## config.mk

```make
export PLATFORM = ihp-sg13g2
export DESIGN_NAME = serial_add_ctrl_flat
export DESIGN_NICKNAME = d
export VERILOG_FILES = /design/src/rtl/serial_add_ctrl_pkg.sv /design/src/rtl/serial_add_ctrl_if.sv /design/src/rtl/serial_add_ctrl_fa_cell.sv /design/src/rtl/serial_add_ctrl.sv /design/src/flat_wrapper.sv
export SDC_FILE = /design/constraint.sdc
export NUM_CORES = 1
export LEC_CHECK = 0
export BUFFER_PORTS_ARGS = -buffer_cell sg13g2_buf_2
export CORE_MARGIN = 24
export CORE_UTILIZATION = 54
export DETAILED_ROUTE_END_ITERATION = 6
export PLACE_DENSITY = 0.91
export SYNTH_ARGS = -nofsm -noshare
export SYNTH_HDL_FRONTEND = slang
export SYNTH_SLANG_ARGS = --single-unit
```

## constraint.sdc

```tcl
create_clock -name clk -period 1.1 [get_ports clk]
set_clock_uncertainty 0.05 [all_clocks]
set_input_delay 0.055 -clock clk [delete_from_list [all_inputs] [get_ports clk]]
set_output_delay 0.055 -clock clk [all_outputs]
set_load 0.005 [all_outputs]
```

## src/rtl/serial_add_ctrl_pkg.sv

```systemverilog
// ---------------------------------------------------------------------------
// serial_add_pkg
// Shared definitions for the bit-serial adder controller:
//   - state_t      : FSM state encoding (S_IDLE, S_RUN, S_DONE), 2 bits
//   - DEFAULT_WIDTH: default operand/result width
// Optional feature macro used by the rest of the slice: SERIAL_ADD_SUB_EN
// ---------------------------------------------------------------------------
package serial_add_pkg;

    typedef enum logic [1:0] {
        S_IDLE = 2'd0,
        S_RUN  = 2'd1,
        S_DONE = 2'd2
    } state_t;

    localparam int DEFAULT_WIDTH = 8;

endpackage

```

## src/rtl/serial_add_ctrl_if.sv

```systemverilog
// ---------------------------------------------------------------------------
// serial_add_ctrl_if
// Host-side handshake and operand/result bundle for serial_add_ctrl.
//   start, a, b, cin (, sub) : host -> controller request
//   busy, done, sum, cout    : controller -> host status/result
// Modports: master (host side), slave (controller side).
// Macro SERIAL_ADD_SUB_EN adds the sub (subtract select) signal.
// ---------------------------------------------------------------------------
interface serial_add_ctrl_if
    import serial_add_pkg::*;
#(
    parameter int WIDTH = DEFAULT_WIDTH
) ();

    logic             start;
    logic [WIDTH-1:0] a;
    logic [WIDTH-1:0] b;
    logic             cin;
`ifdef SERIAL_ADD_SUB_EN
    logic             sub;
`endif
    logic             busy;
    logic             done;
    logic [WIDTH-1:0] sum;
    logic             cout;

`ifdef SERIAL_ADD_SUB_EN
    modport master (output start, a, b, cin, sub, input busy, done, sum, cout);
    modport slave  (input start, a, b, cin, sub, output busy, done, sum, cout);
`else
    modport master (output start, a, b, cin, input busy, done, sum, cout);
    modport slave  (input start, a, b, cin, output busy, done, sum, cout);
`endif

endinterface

```

## src/rtl/serial_add_ctrl_fa_cell.sv

```systemverilog
// ---------------------------------------------------------------------------
// fa_cell
// Combinational one-bit full adder.
//   a, b, cin : addend bits and carry-in
//   s         : sum bit
//   cout      : carry-out
// ---------------------------------------------------------------------------
module fa_cell (
    input  logic a,
    input  logic b,
    input  logic cin,
    output logic s,
    output logic cout
);

    assign s    = a ^ b ^ cin;
    assign cout = (a & b) | (cin & (a ^ b));

endmodule

```

## src/rtl/serial_add_ctrl.sv

```systemverilog
// ---------------------------------------------------------------------------
// serial_add_ctrl
// Bit-serial adder: one fa_cell is time-shared over WIDTH cycles to add two
// WIDTH-bit operands. One addition at a time via a start/done handshake.
//   clk   : rising-edge clock
//   rst_n : synchronous active-low reset
//   bus   : serial_add_ctrl_if.slave (start/a/b/cin[/sub] in,
//           busy/done/sum/cout out; all outputs registered)
// Macro SERIAL_ADD_SUB_EN enables subtraction (sub=1 -> a - b).
// ---------------------------------------------------------------------------
module serial_add_ctrl
    import serial_add_pkg::*;
#(
    parameter int WIDTH = DEFAULT_WIDTH
) (
    input  logic               clk,
    input  logic               rst_n,
    serial_add_ctrl_if.slave   bus
);

    localparam int            CW   = $clog2(WIDTH);
    localparam logic [CW-1:0] LAST = CW'(WIDTH - 1);

    state_t           state_q, state_d;
    logic [WIDTH-1:0] a_q, a_d;
    logic [WIDTH-1:0] b_q, b_d;
    logic [WIDTH-1:0] sum_q, sum_d;
    logic             carry_q, carry_d;
    logic             cout_q, cout_d;
    logic [CW-1:0]    cnt_q, cnt_d;

    logic [WIDTH-1:0] b_load;
    logic             carry_load;
    logic             fa_s;
    logic             fa_co;

    fa_cell u_fa (
        .a    (a_q[0]),
        .b    (b_q[0]),
        .cin  (carry_q),
        .s    (fa_s),
        .cout (fa_co)
    );

    // Subtraction is a + ~b + 1, so it only changes what gets loaded.
    always_comb begin
`ifdef SERIAL_ADD_SUB_EN
        b_load     = bus.sub ? ~bus.b : bus.b;
        carry_load = bus.sub ? 1'b1   : bus.cin;
`else
        b_load     = bus.b;
        carry_load = bus.cin;
`endif
    end

    always_ff @(posedge clk) begin
        if (!rst_n) begin
            state_q <= S_IDLE;
            a_q     <= '0;
            b_q     <= '0;
            sum_q   <= '0;
            carry_q <= 1'b0;
            cout_q  <= 1'b0;
            cnt_q   <= '0;
        end else begin
            state_q <= state_d;
            a_q     <= a_d;
            b_q     <= b_d;
            sum_q   <= sum_d;
            carry_q <= carry_d;
            cout_q  <= cout_d;
            cnt_q   <= cnt_d;
        end
    end

    always_comb begin
        state_d = state_q;
        case (state_q)
            S_IDLE:  if (bus.start) state_d = S_RUN;
            S_RUN:   if (cnt_q == LAST) state_d = S_DONE;
            S_DONE:  state_d = S_IDLE;
            default: state_d = S_IDLE;
        endcase
    end

    // Datapath: load on accept, then shift one bit per RUN edge. The sum
    // fills from the MSB so bit 0 lands in place after WIDTH shifts.
    always_comb begin
        a_d     = a_q;
        b_d     = b_q;
        sum_d   = sum_q;
        carry_d = carry_q;
        cout_d  = cout_q;
        cnt_d   = cnt_q;
        case (state_q)
            S_IDLE: begin
                if (bus.start) begin
                    a_d     = bus.a;
                    b_d     = b_load;
                    carry_d = carry_load;
                    sum_d   = '0;
                    cnt_d   = '0;
                end
            end
            S_RUN: begin
                sum_d   = {fa_s, sum_q[WIDTH-1:1]};
                a_d     = a_q >> 1;
                b_d     = b_q >> 1;
                carry_d = fa_co;
                if (cnt_q == LAST) begin
                    cout_d = fa_co;
                end else begin
                    cnt_d = cnt_q + CW'(1);
                end
            end
            default: ;
        endcase
    end

    assign bus.busy = (state_q == S_RUN);
    assign bus.done = (state_q == S_DONE);
    assign bus.sum  = sum_q;
    assign bus.cout = cout_q;

endmodule
```

## src/flat_wrapper.sv

```systemverilog
// flat-port wrapper written by rule: the top's interface ports become plain ports
module serial_add_ctrl_flat import serial_add_pkg::*;
#(
    parameter int WIDTH = DEFAULT_WIDTH
)
  (clk, rst_n, bus_start, bus_a, bus_b, bus_cin, bus_busy, bus_done, bus_sum, bus_cout);
  serial_add_ctrl_if #(.WIDTH(WIDTH)) bus_i ();
  input  logic clk;
  input  logic rst_n;
  input wire logic [$bits(bus_i.start)-1:0] bus_start;
  input wire logic [$bits(bus_i.a)-1:0] bus_a;
  input wire logic [$bits(bus_i.b)-1:0] bus_b;
  input wire logic [$bits(bus_i.cin)-1:0] bus_cin;
  output wire logic [$bits(bus_i.busy)-1:0] bus_busy;
  output wire logic [$bits(bus_i.done)-1:0] bus_done;
  output wire logic [$bits(bus_i.sum)-1:0] bus_sum;
  output wire logic [$bits(bus_i.cout)-1:0] bus_cout;
  assign bus_i.start = bus_start;
  assign bus_i.a = bus_a;
  assign bus_i.b = bus_b;
  assign bus_i.cin = bus_cin;
  assign bus_busy = bus_i.busy;
  assign bus_done = bus_i.done;
  assign bus_sum = bus_i.sum;
  assign bus_cout = bus_i.cout;
  serial_add_ctrl #(.WIDTH(WIDTH)) u_core (.clk(clk), .rst_n(rst_n), .bus(bus_i));
endmodule
```

### After elaboration in Yosys (flattened, before gate mapping)

Cells that the tools add are included.

| operators by class | value |
|---|---|
| shift operators | 0 |
| eq/ne operators | 6 |
| order comparisons | 0 |
| div/mod/pow operators | 0 |
| add/subtract/negate cells | 1 |
| muxes and demuxes | 14 |
| multiply operators | 0 |
| bitwise operators | 5 |
| reduce and logical (&&, ||, !) cells | 6 |

Operators with widths:

| kind | number |
|---|---|
| $pmux W8 S2 | 3 |
| $mux W8 | 3 |
| $mux W3 | 2 |
| $pmux W3 S2 | 1 |
| $reduce_and A2 Y1 | 3 |
| $mux W2 | 2 |
| $ne A2 B2 Y1 const B | 2 |
| $pmux W2 S2 | 1 |
| $add A3 B1 Y3 const B | 1 |
| $eq A3 B3 Y1 const B | 1 |
| $reduce_and A3 Y1 | 1 |
| $and A1 B1 Y1 | 2 |
| $eq A2 B1 Y1 const B | 1 |
| $eq A2 B2 Y1 const B | 1 |
| $logic_not A2 Y1 | 1 |
| $ne A2 B1 Y1 const B | 1 |
| $pmux W1 S2 | 1 |
| $reduce_bool A2 Y1 | 1 |
| $xor A1 B1 Y1 | 2 |
| $mux W1 | 1 |
| $or A1 B1 Y1 | 1 |

| word-level totals | value |
|---|---|
| memories | 0 |
| output and inout bits | 11 |
| logic and storage cells | 39 |
| RAM bits | 0 |
| input bits | 20 |
| register bits after elaboration | 31 |
| bits in latches | 0 |
| ROM bits | 0 |

### Logic depth before layout (Yosys ltp)

Gate-level depths: netlist of the first run.

| depth | value |
|---|---|
| depth in word-level cells | 4 |
| depth in mapped cells | 6 |
| gate-level depth less buffers | 5 |

### Cells and area by module

A second synthesis of the first run with hierarchy kept.

| second synthesis, totals | value |
|---|---|
| cell total of the unflattened synthesis | 174 |
| area total of the unflattened synthesis | 2801.0 um^2 |

By module, submodules not included:

| module | area an instance (um^2) | times used | cells an instance | seq. area each (um^2) |
|---|---|---|---|---|
| serial_add_ctrl | 2748.4 | 1 | 169 | 1518.7 |
| fa_cell | 52.6 | 1 | 5 | 0.0 |

### Worst setup path before layout of the first run

OpenSTA, ideal clock, no wires.

| path | value |
|---|---|
| kind | register -> register |
| from | reg u_core.state_q[1] |
| to | reg u_core.cnt_q[0] |
| period minus slack after synthesis | 860 ps |
| buffers on the path | 1 |
| slack | 240 ps |
| arrival time | 684 ps |
| cell stages (with the launch flop) | 6 |
| required time | 924 ps |
| setup time | 126 ps |
| path through | dfrbpq_1 -> nand2b_1 -> buf_2 -> a21o_1 -> nand3b_1 -> a21oi_1 |

| on the way | value |
|---|---|
| word-level cells in the longest chain between the ends | 3 |
| elaborated cells on any way between the ends | 7 |
| classes of those cells | eq/ne: 3; mux: 1; reduce/logical: 3 |

Ends and longest elaborated chain:

| element | RTL line | source |
|---|---|---|
| start, declared | serial_add_ctrl.sv:24 | `state_t state_q, state_d;` |
| start signal, assigned | serial_add_ctrl.sv:66 | `state_q <= state_d;` |
| $eq A2 B1 Y1 / $logic_not A2 Y1 (equally long branches) | serial_add_ctrl.sv:95 | `case (state_q)` |
| $ne A2 B2 Y1 (no line) / $reduce_bool A2 Y1 (equally long branches) | -- |  |
| $reduce_and A3 Y1 (no line) | -- |  |
| end signal, assigned | serial_add_ctrl.sv:72 | `cnt_q <= cnt_d;` |
| end, declared | serial_add_ctrl.sv:30 | `logic [CW-1:0] cnt_q, cnt_d;` |

Parallel ways exist; a longest one is shown, timed or not.
A chain may end at the register's enable or synchronous reset.

### Worst setup path after layout of the first run

| path | value |
|---|---|
| from | reg u_core.state_q[0] |
| to | reg u_core.b_q[1] |

| on the way | value |
|---|---|
| word-level cells in the longest chain between the ends | 3 |
| elaborated cells on any way between the ends | 6 |
| classes of those cells | eq/ne: 2; mux: 1; reduce/logical: 3 |

Ends and longest elaborated chain:

| element | RTL line | source |
|---|---|---|
| $eq A2 B1 Y1 / $logic_not A2 Y1 (equally long branches) | serial_add_ctrl.sv:95 |  |
| $reduce_bool A2 Y1 (no line) / $ne A2 B2 Y1 (equally long branches) | -- |  |
| $reduce_and A2 Y1 (no line) | -- |  |
| end signal, assigned | serial_add_ctrl.sv:60 | `b_q <= '0;` |
| end signal, assigned | serial_add_ctrl.sv:68 | `b_q <= b_d;` |
| end, declared | serial_add_ctrl.sv:26 | `logic [WIDTH-1:0] b_q, b_d;` |

Parallel ways exist; a longest one is shown, timed or not.

==> qor.txt, run 1 <==
First-pass DRT Iterations - 4
Synth Cell Area - 2710 µm²
initial antenna violation count - 0
CP arrival - 1020 ps
FMAX - 1000 MHz
CP Max Fanout - 8
CORE AREA - 4800 µm²
Final Max Tran Viols - 0
CTS sink cnt - 31
Avg Vias per Cell - 5.72
CP startpoint kind - flop
GPL Wtd Cong - 0.489
Ant. Diodes - 0
Hold Vio Cnt, Final - 0
fin crit period - 1000 ps
max-fanout violation count - 0
footprint of the multi-input gates - 1030 µm²
DR WL/cell - 22.1 µm
Crit path largest cell delay - 250 ps
Final Setup Violations - 0
Worst-Margin Slew - 166 ps
GR Overflow Total - 0
Skew-Pair Late Insertion Delay - 210 ps
HP Class - input port to flop
sequential cell area - 1520 µm²
H-Tree Depth - 3
slowest CP cell - dfrbpq_1
dpl ws - 115 ps
worst endpoint required time - 1120 ps
HPWL Detailed - 4020 µm
fin crit share - 91.0%
proportion of layout cells with a drive suffix above 1 - 20.7%
Die Area - 14100 µm²
Rows - 18
chip height - 119 µm
outcome - complete, no violations
final net count - 267
# IOs - 31
vias in the first global route - 1359
final WL - 5450 µm
Synth cell types - 22
Setup TNS - 0 ps
first-pass GRT wire length - 8270 µm
Area growth syn-to-layout - 30.0%
sequential area share after synthesis - 56.1%
Crit Path Category - flop to flop
Chip Width - 119 µm
leakage power - 104 nW
largest net degree at the start of global routing - 9
cell family contributing the most delay on the critical path - flip-flops
post-CTS setup buffer count - 0
Peak VDD IR - 15200 µV
Seq cells post-synth - 31
CTS tree - built
vias - 1406
Slew headroom - 93.4%
Layout fillers - 209
RSZ-0062 raised after global routing - false
Total Routing Usage GR - 5.46%
effective utilization at floorplan - 56.4%
buffers and inverters on the worst path - 2
crit path capture type - flop
P per Cell Area - 691 nW/µm²
clock buffer depth - 2
syn_area_per_cell - 16.7 µm²
Tap Count - 0
root buf cell - buf_4
WL Metal2 - 3130 µm
Post-Syn Instances - 162
CTS clk-pin slew, worst paths - 40 ps
cts bufs inserted - 9
WL Metal3 - 2100 µm
IO buf count - 30
Hold WS - 15.5 ps
Residual DRC - 0
MaxCap Viol Count - 0
dpl cells - 227
DRT antenna net count - 0
YS warnings - 1
critical path cell sequence - nand2b_1, inv_2, buf_2, a21oi_1, a221oi_1
Non-Filler Instances - 246
DR iter-0 viols - 55
final worst slack - 99.5 ps
DR WL Metal4 - 210 µm
==> registers in the layout, summed over array words and instances (netlist names) <==
name / flops
u_core.a_q: 8
u_core.b_q: 8
u_core.state_q: 2
u_core.bus.sum: 8
u_core.bus.cout: 1
u_core.carry_q: 1
u_core.cnt_q: 3
==> cells in the mapped netlist <==
cell       n  share of area [%]
dfrbpq_1  31                 56
a21oi_1   23                7.7
nor2_1    23                6.2
o21ai_1   18                6.0
a22oi_1   14                5.6
nand2b_1  12                4.0
nand2_1    9                2.4
buf_2      5                1.7
buf_1      4                1.1
inv_1      4               0.80
a221oi_1   3                1.6
nor3_1     3                1.0
inv_2      2               0.54
nor2_2     2               0.80
xnor2_1    2                1.1
a21o_1     1               0.47
and2_1     1               0.34
buf_4      1               0.54
buf_8      1               0.87
nand3b_1   1               0.47
nand4_1    1               0.40
tiehi      1               0.27
==> through the flow <==
stage	utilization (%)	power (W)	instance area, µm²
global route	73.3	0.00252	3520
CTS	73.2	0.00242	3510
finish	73.3	0.00243	3520
detailed placement	67.3	0.00185	3230
global placement	67.3	0.00185	3230
floorplan	-	0.00178	2920
==> power breakdown <==
part	total (W)	switching (W)	internal (W)
Clock	0.000565	0.000263	0.000301
Combinational	0.000241	0.000131	0.000110
Sequential	0.00163	0.0000270	0.00160
Total	0.00243	0.000421	0.00201
==> logic make-up (layout without fill, tap and decap cells) <==
group           count (synthesis)  after routing  share of synthesized area [%]
compound gates                 59             59                           21.4
simple gates                   52             52                           15.6
flops                          31             31                           56.1
buf+inv                        17             71                           5.50
xor+xnor                        2              2                           1.07
other cells                     1             31                          0.268
==> final timing paths <==
path                                  start                              to  slack (ps)  cells past startpoint
max          u_core.state_q[0]$_SDFFE_PN0P_      u_core.b_q[1]$_SDFFE_PN0P_         100                      5
min                                 bus_cin     u_core.carry_q$_SDFFE_PN0P_          20                      3
max reg2reg  u_core.state_q[0]$_SDFFE_PN0P_      u_core.b_q[1]$_SDFFE_PN0P_         100                      5
min reg2reg  u_core.bus.sum[0]$_SDFFE_PN0P_  u_core.bus.sum[0]$_SDFFE_PN0P_         260                      2
==> routing by layer <==
layer,up-vias,share of wire (%),track usage [%]
Metal1,722,-,-
Metal2,640,57,14.9
Metal3,42,39,7.61
Metal4,2,3.9,0.201
Metal5,-,0.055,0
==> layout make-up <==
type                    instances  area share, %
flip-flops and latches         31           43.2
multi-input cells             113           29.3
repair buffers                 55           16.1
clock inverters                 1          0.155
clock buffers                   9           3.71
inverters                       6           1.03
tie cells                      31           6.40
==> worst min-delay path: stages <==
cell and delay (ps):
buf_2 60, a22oi_1 70, a21oi_1 60
==> layout by cell type (no fill, tap or decap) <==
cell type / n
buf_2: 35
tiehi: 31
dfrbpq_1: 30
nor2_1: 23
a21oi_1: 23
o21ai_1: 18
a22oi_1: 14
nand2b_1: 12
buf_4: 10
nand2_1: 9
dlygate4sd3_1: 9
buf_1: 9
inv_1: 5
a221oi_1: 3
nor3_1: 3
inv_2: 2
nor2_2: 2
xnor2_1: 2
and2_1: 1
nand4_1: 1
a21o_1: 1
nand3b_1: 1
buf_8: 1
dfrbpq_2: 1
==> timing repair <==
action / in CTS / in global routing
endpoints found under the setup margin: 0 / 4
gates resized for setup: 0 / 2
endpoints found under the hold margin: 8 / 0
hold buffers: 9 / 0
No activity file was read; power rests on OpenSTA's default activity.
==> run 2, diff against run 1 <==
- CORE_UTILIZATION: 54 -> 55
- PLACE_DENSITY: 0.91 -> 0.92
- clock period: 1.1 -> 1.17 ns (I/O delays scaled with it)
==> run 2 against run 1 <==
Setup slack got worse by 1.7 ps. Fmax decreased by 6.7%. Final area decreased by 0.46%. Combinational power decreased by 7%. Flip-flop and latch count unchanged. Die area decreased by 1.1%. Global-route usage increased by 0.39 points. Highest routed layer unchanged.
==> qor.txt, run 2 (synthesized netlist as in run 1, its figures left out) <==
outcome - complete, no violations
Crit Path Category - flop to flop
commonest cells after routing, fill and taps aside - buf_2 (32), dfrbpq_1 (31), tiehi (31), nor2_1 (23), a21oi_1 (23)
DR WL/cell - 22.6 µm
dpl ws - 115 ps
Tap Count - 0
FMAX - 933 MHz
CORE AREA - 4500 µm²
Residual DRC - 0
Die Area - 14000 µm²
Final Setup Violations - 0
Rows - 17
IO buf count - 30
Avg Vias per Cell - 5.66
Area growth syn-to-layout - 29.4%
max-fanout violation count - 0
P per Cell Area - 648 nW/µm²
Setup TNS - 0 ps
root buf cell - buf_4
commonest non-fill, non-tap cell in the layout - buf_2
final net count - 266
fin crit share - 91.6%
GPL Wtd Cong - 0.516
Total Routing Usage GR - 5.85%
crit path capture type - flop
fin crit period - 1070 ps
Slew headroom - 93.1%
post-CTS setup buffer count - 0
clock buffer depth - 2
CP arrival - 1100 ps
CP startpoint kind - flop
first-pass GRT wire length - 8880 µm
largest net degree at the start of global routing - 9
MaxCap Viol Count - 0
DR iter-0 viols - 132
GR Overflow Total - 0
Hold Vio Cnt, Final - 0
final WL - 5530 µm
initial antenna violation count - 0
CTS sink cnt - 31
Skew-Pair Late Insertion Delay - 210 ps
H-Tree Depth - 3
HPWL Detailed - 4070 µm
leakage power - 87.3 nW
Chip Width - 118 µm
Final Max Tran Viols - 0
Worst-Margin Slew - 172 ps
CTS clk-pin slew, worst paths - 40 ps
Ant. Diodes - 0
cts bufs inserted - 9
worst endpoint required time - 1200 ps
vias - 1386
CP Max Fanout - 7
DRT antenna net count - 0
RSZ-0062 raised after global routing - false
vias in the first global route - 1394
proportion of layout cells with a drive suffix above 1 - 19.2%
# IOs - 31
final worst slack - 97.8 ps
effective utilization at floorplan - 60.1%
HP Class - input port to flop
chip height - 118 µm
First-pass DRT Iterations - 4
CTS tree - built
Peak VDD IR - 6010 µV
==> run 2: cell types whose count changed in the layout (fill, tap and decap cells not counted) <==
cell / before / now
buf_4: 10 / 9
buf_1: 9 / 12
dfrbpq_1: 30 / 31
dfrbpq_2: 1 / 0
nand2b_1: 12 / 11
nand2b_2: 0 / 1
buf_2: 35 / 32
==> run 2: final cells by class <==
cell class	instances	area, µm²
multi-input cells	113	1040
inverters	6	36.3
fillers	181	1000
repair buffers	54	548
clock inverters	1	5.44
tie cells	31	225
flip-flops and latches	31	1520
clock buffers	9	131
==> run 2: worst max-delay path, cell delays in order (launching register included) <==
cell and delay (ps):
dfrbpq_1 240, nand2b_2 180, inv_2 90, buf_1 160, a21oi_1 90, a221oi_1 130
==> run 2: timing repair <==
item,4_1_cts,5_1_grt
hold endpoints to repair,8,0
hold buffers,9,0
endpoints found under the setup margin,0,3
resized for setup,0,2
==> run 2: metal layers <==
metal / vias to the layer above / track usage (%) / wire (µm)
Metal1: 726 / - / -
Metal2: 593 / 14.8 / 2690
Metal3: 65 / 8.83 / 2340
Metal4: 2 / 0.571 / 495
Metal5: - / 0 / 4
==> run 2: metrics by stage <==
step | area [µm²] | instances | util, % | hold slack (ps) | power, W
after floorplan | 2920 | 192 | - | 95.6 | 0.00167
after global placement | 3210 | 226 | 71.3 | 178 | 0.00173
after detailed placement | 3210 | 226 | 71.3 | 181 | 0.00174
after CTS | 3490 | 245 | 77.6 | 6.14 | 0.00227
after global routing | 3500 | 245 | 77.8 | 20.7 | 0.00236
final | 3500 | 245 | 77.8 | 19.3 | 0.00227
==> run 2: power breakdown <==
| group | internal, W | switching (W) |
|---|---|---|
| Sequential | 0.00150 | 0.0000254 |
| Combinational | 0.000100 | 0.000125 |
| Clock | 0.000283 | 0.000232 |
==> run 2: path summary, 6_finish.rpt <==
path / from / end / slack [ps] / cells after the start
setup / recovery: u_core.state_q[1]$_SDFFE_PN0P_ / u_core.b_q[1]$_SDFFE_PN0P_ / 100 / 5
hold / removal: bus_cin / u_core.carry_q$_SDFFE_PN0P_ / 20 / 3
setup reg to reg: u_core.state_q[1]$_SDFFE_PN0P_ / u_core.b_q[1]$_SDFFE_PN0P_ / 100 / 5
hold reg to reg: u_core.a_q[2]$_SDFFE_PN0P_ / u_core.a_q[2]$_SDFFE_PN0P_ / 270 / 2
==> run 3, diff against run 2 <==
- ABC_AREA: not set -> 1
- CORE_UTILIZATION: 55 -> 59
- PLACE_DENSITY: 0.92 -> 0.95
==> run 3 against run 2 <==
Wire length up 9.1%. Setup slack worse by 31 ps. Combinational power down 9.8%. Largest power group unchanged. Area after synthesis down 0.47%. Global-route usage up 0.59 points. Flip-flop and latch count unchanged. Critical path depth up 1. Critical endpoint is now u_core.b_q[0]$_SDFFE_PN0P_. First-iteration DRC count up 7.6%.
==> qor.txt, run 3 <==
vias in the first global route - 1426
Post-synth top flop - dfrbpq_1
HP Class - input port to flop
H-Tree Depth - 3
Hold WS - 115 ps
DR iter-0 viols - 142
Synth Cell Area - 2690 µm²
top-area cell type share of the netlist area - 56.4%
Post-Syn Instances - 153
GR Overflow Total - 0
Hold Vio Cnt, Final - 0
Residual DRC - 0
leakage power - 78.9 nW
MaxCap Viol Count - 0
IO buf count - 30
# IOs - 31
syn_area_per_cell - 17.6 µm²
Chip Width - 116 µm
max-fanout violation count - 0
Seq cells post-synth - 31
DR WL/cell - 24.8 µm
outcome - complete, no violations
Synth cell types - 20
Worst-Margin Slew - 187 ps
dpl ws - 176 ps
P per Cell Area - 604 nW/µm²
CP startpoint kind - flop
Finished Cell Area - 3470 µm²
fin crit share - 94.3%
Final Setup Violations - 0
GPL Wtd Cong - 0.486
Peak VDD IR - 8710 µV
fin crit period - 1100 ps
cell with the most instances after synthesis - dfrbpq_1
final WL - 6030 µm
Slew headroom - 92.6%
YS warnings - 1
Area growth syn-to-layout - 28.8%
largest cells by area after synthesis - dfrbpq_1 (56%), a21oi_1 (8.4%), a22oi_1 (6.8%)
proportion of layout cells with a drive suffix above 1 - 21.4%
commonest non-fill, non-tap cell in the layout - buf_2
top cells by count, synth - dfrbpq_1 (31), a21oi_1 (25), a22oi_1 (17), nand2_1 (17), nor2_1 (16)
Tap Count - 0
Skew-Pair Late Insertion Delay - 240 ps
initial antenna violation count - 0
Avg Vias per Cell - 6.05
FMAX - 907 MHz
vias - 1471
cell taking the most area after synthesis - dfrbpq_1
CP arrival - 1160 ps
HPWL Detailed - 3760 µm
CTS clk-pin slew, worst paths - 60 ps
Layout fillers - 161
Crit Path Category - flop to flop
Die Area - 13400 µm²
clock buffer depth - 2
crit path capture type - flop
CP Max Fanout - 8
CORE AREA - 4320 µm²
largest net degree at the start of global routing - 9
CTS sink cnt - 31
final worst slack - 67.0 ps
cts bufs inserted - 9
First-pass DRT Iterations - 4
worst endpoint required time - 1230 ps
Final Max Tran Viols - 0
placed instance area - 3090 µm²
first-pass GRT wire length - 9440 µm
effective utilization at floorplan - 62.4%
final design utilization - 80.4%
Ant. Diodes - 0
Rows - 17
Total Routing Usage GR - 6.44%
root buf cell - buf_2
final net count - 264
DRT antenna net count - 0
commonest cells after routing, fill and taps aside - buf_2 (42), dfrbpq_1 (31), tiehi (31), a21oi_1 (25)
CTS tree - built
chip height - 116 µm
sequential area share after synthesis - 56.4%
-- run 3: worst paths after layout --
| check | start | endpoint | slack, ps | depth (start not counted) |
|---|---|---|---|---|
| min reg2reg | u_core.bus.cout$_SDFFE_PN0P_ | u_core.bus.cout$_SDFFE_PN0P_ | 270 | 2 |
| max reg2reg | u_core.state_q[1]$_SDFFE_PN0P_ | u_core.b_q[0]$_SDFFE_PN0P_ | 70 | 6 |
| max | u_core.state_q[1]$_SDFFE_PN0P_ | u_core.b_q[0]$_SDFFE_PN0P_ | 70 | 6 |
| min | bus_start | u_core.b_q[7]$_SDFFE_PN0P_ | 110 | 5 |
-- run 3: cell type report --
type                    instances  area [µm²]  area share, %
flip-flops and latches         31        1520           43.8
multi-input cells             103         924           26.6
repair buffers                 60         657           18.9
tie cells                      31         225           6.48
clock buffers                   9        81.6           2.35
inverters                       8        59.9           1.73
clock inverters                 1        5.44          0.157
-- run 3: what timing repair did --
item / in CTS / in global routing
setup buffers: 0 / 1
setup endpoints to repair: 0 / 2
gates resized for setup: 0 / 1
hold endpoints to repair: 17 / 0
hold buffers: 17 / 0
-- run 3: logic make-up after synthesis --
kind of cell,synth area share (%)
compound gates,19.4
buf+inv,9.09
flops,56.4
other cells,0.269
simple gates,14.9
-- run 3: power breakdown --
| part | switching, W | internal [W] |
|---|---|---|
| clock | 0.000236 | 0.000153 |
| combinational | 0.000109 | 0.0000924 |
| sequential | 0.0000218 | 0.00148 |
-- run 3: metrics by stage --
step	power, W	cells	setup TNS, ps
after floorplan	0.00164	183	0
after global placement	0.00167	215	0
after detailed placement	0.00167	215	0
after CTS	0.00208	242	0
after global routing	0.00217	243	-14.6
final	0.00210	243	0
-- run 3: metal layers --
metal | global-route usage, % | vias up | wire length, µm
Metal5 | 0 | - | 0
Metal3 | 8.15 | 98 | 2160
Metal1 | - | 698 | -
Metal4 | 0.717 | 0 | 597
Metal2 | 18.2 | 675 | 3280
-- run 3: critical path, stage by stage (launching register included) --
cell      delay [ps]
dfrbpq_1         210
inv_2             50
nand2_1           50
nor2_1           160
buf_1            220
nand2_1          120
a21oi_1          110
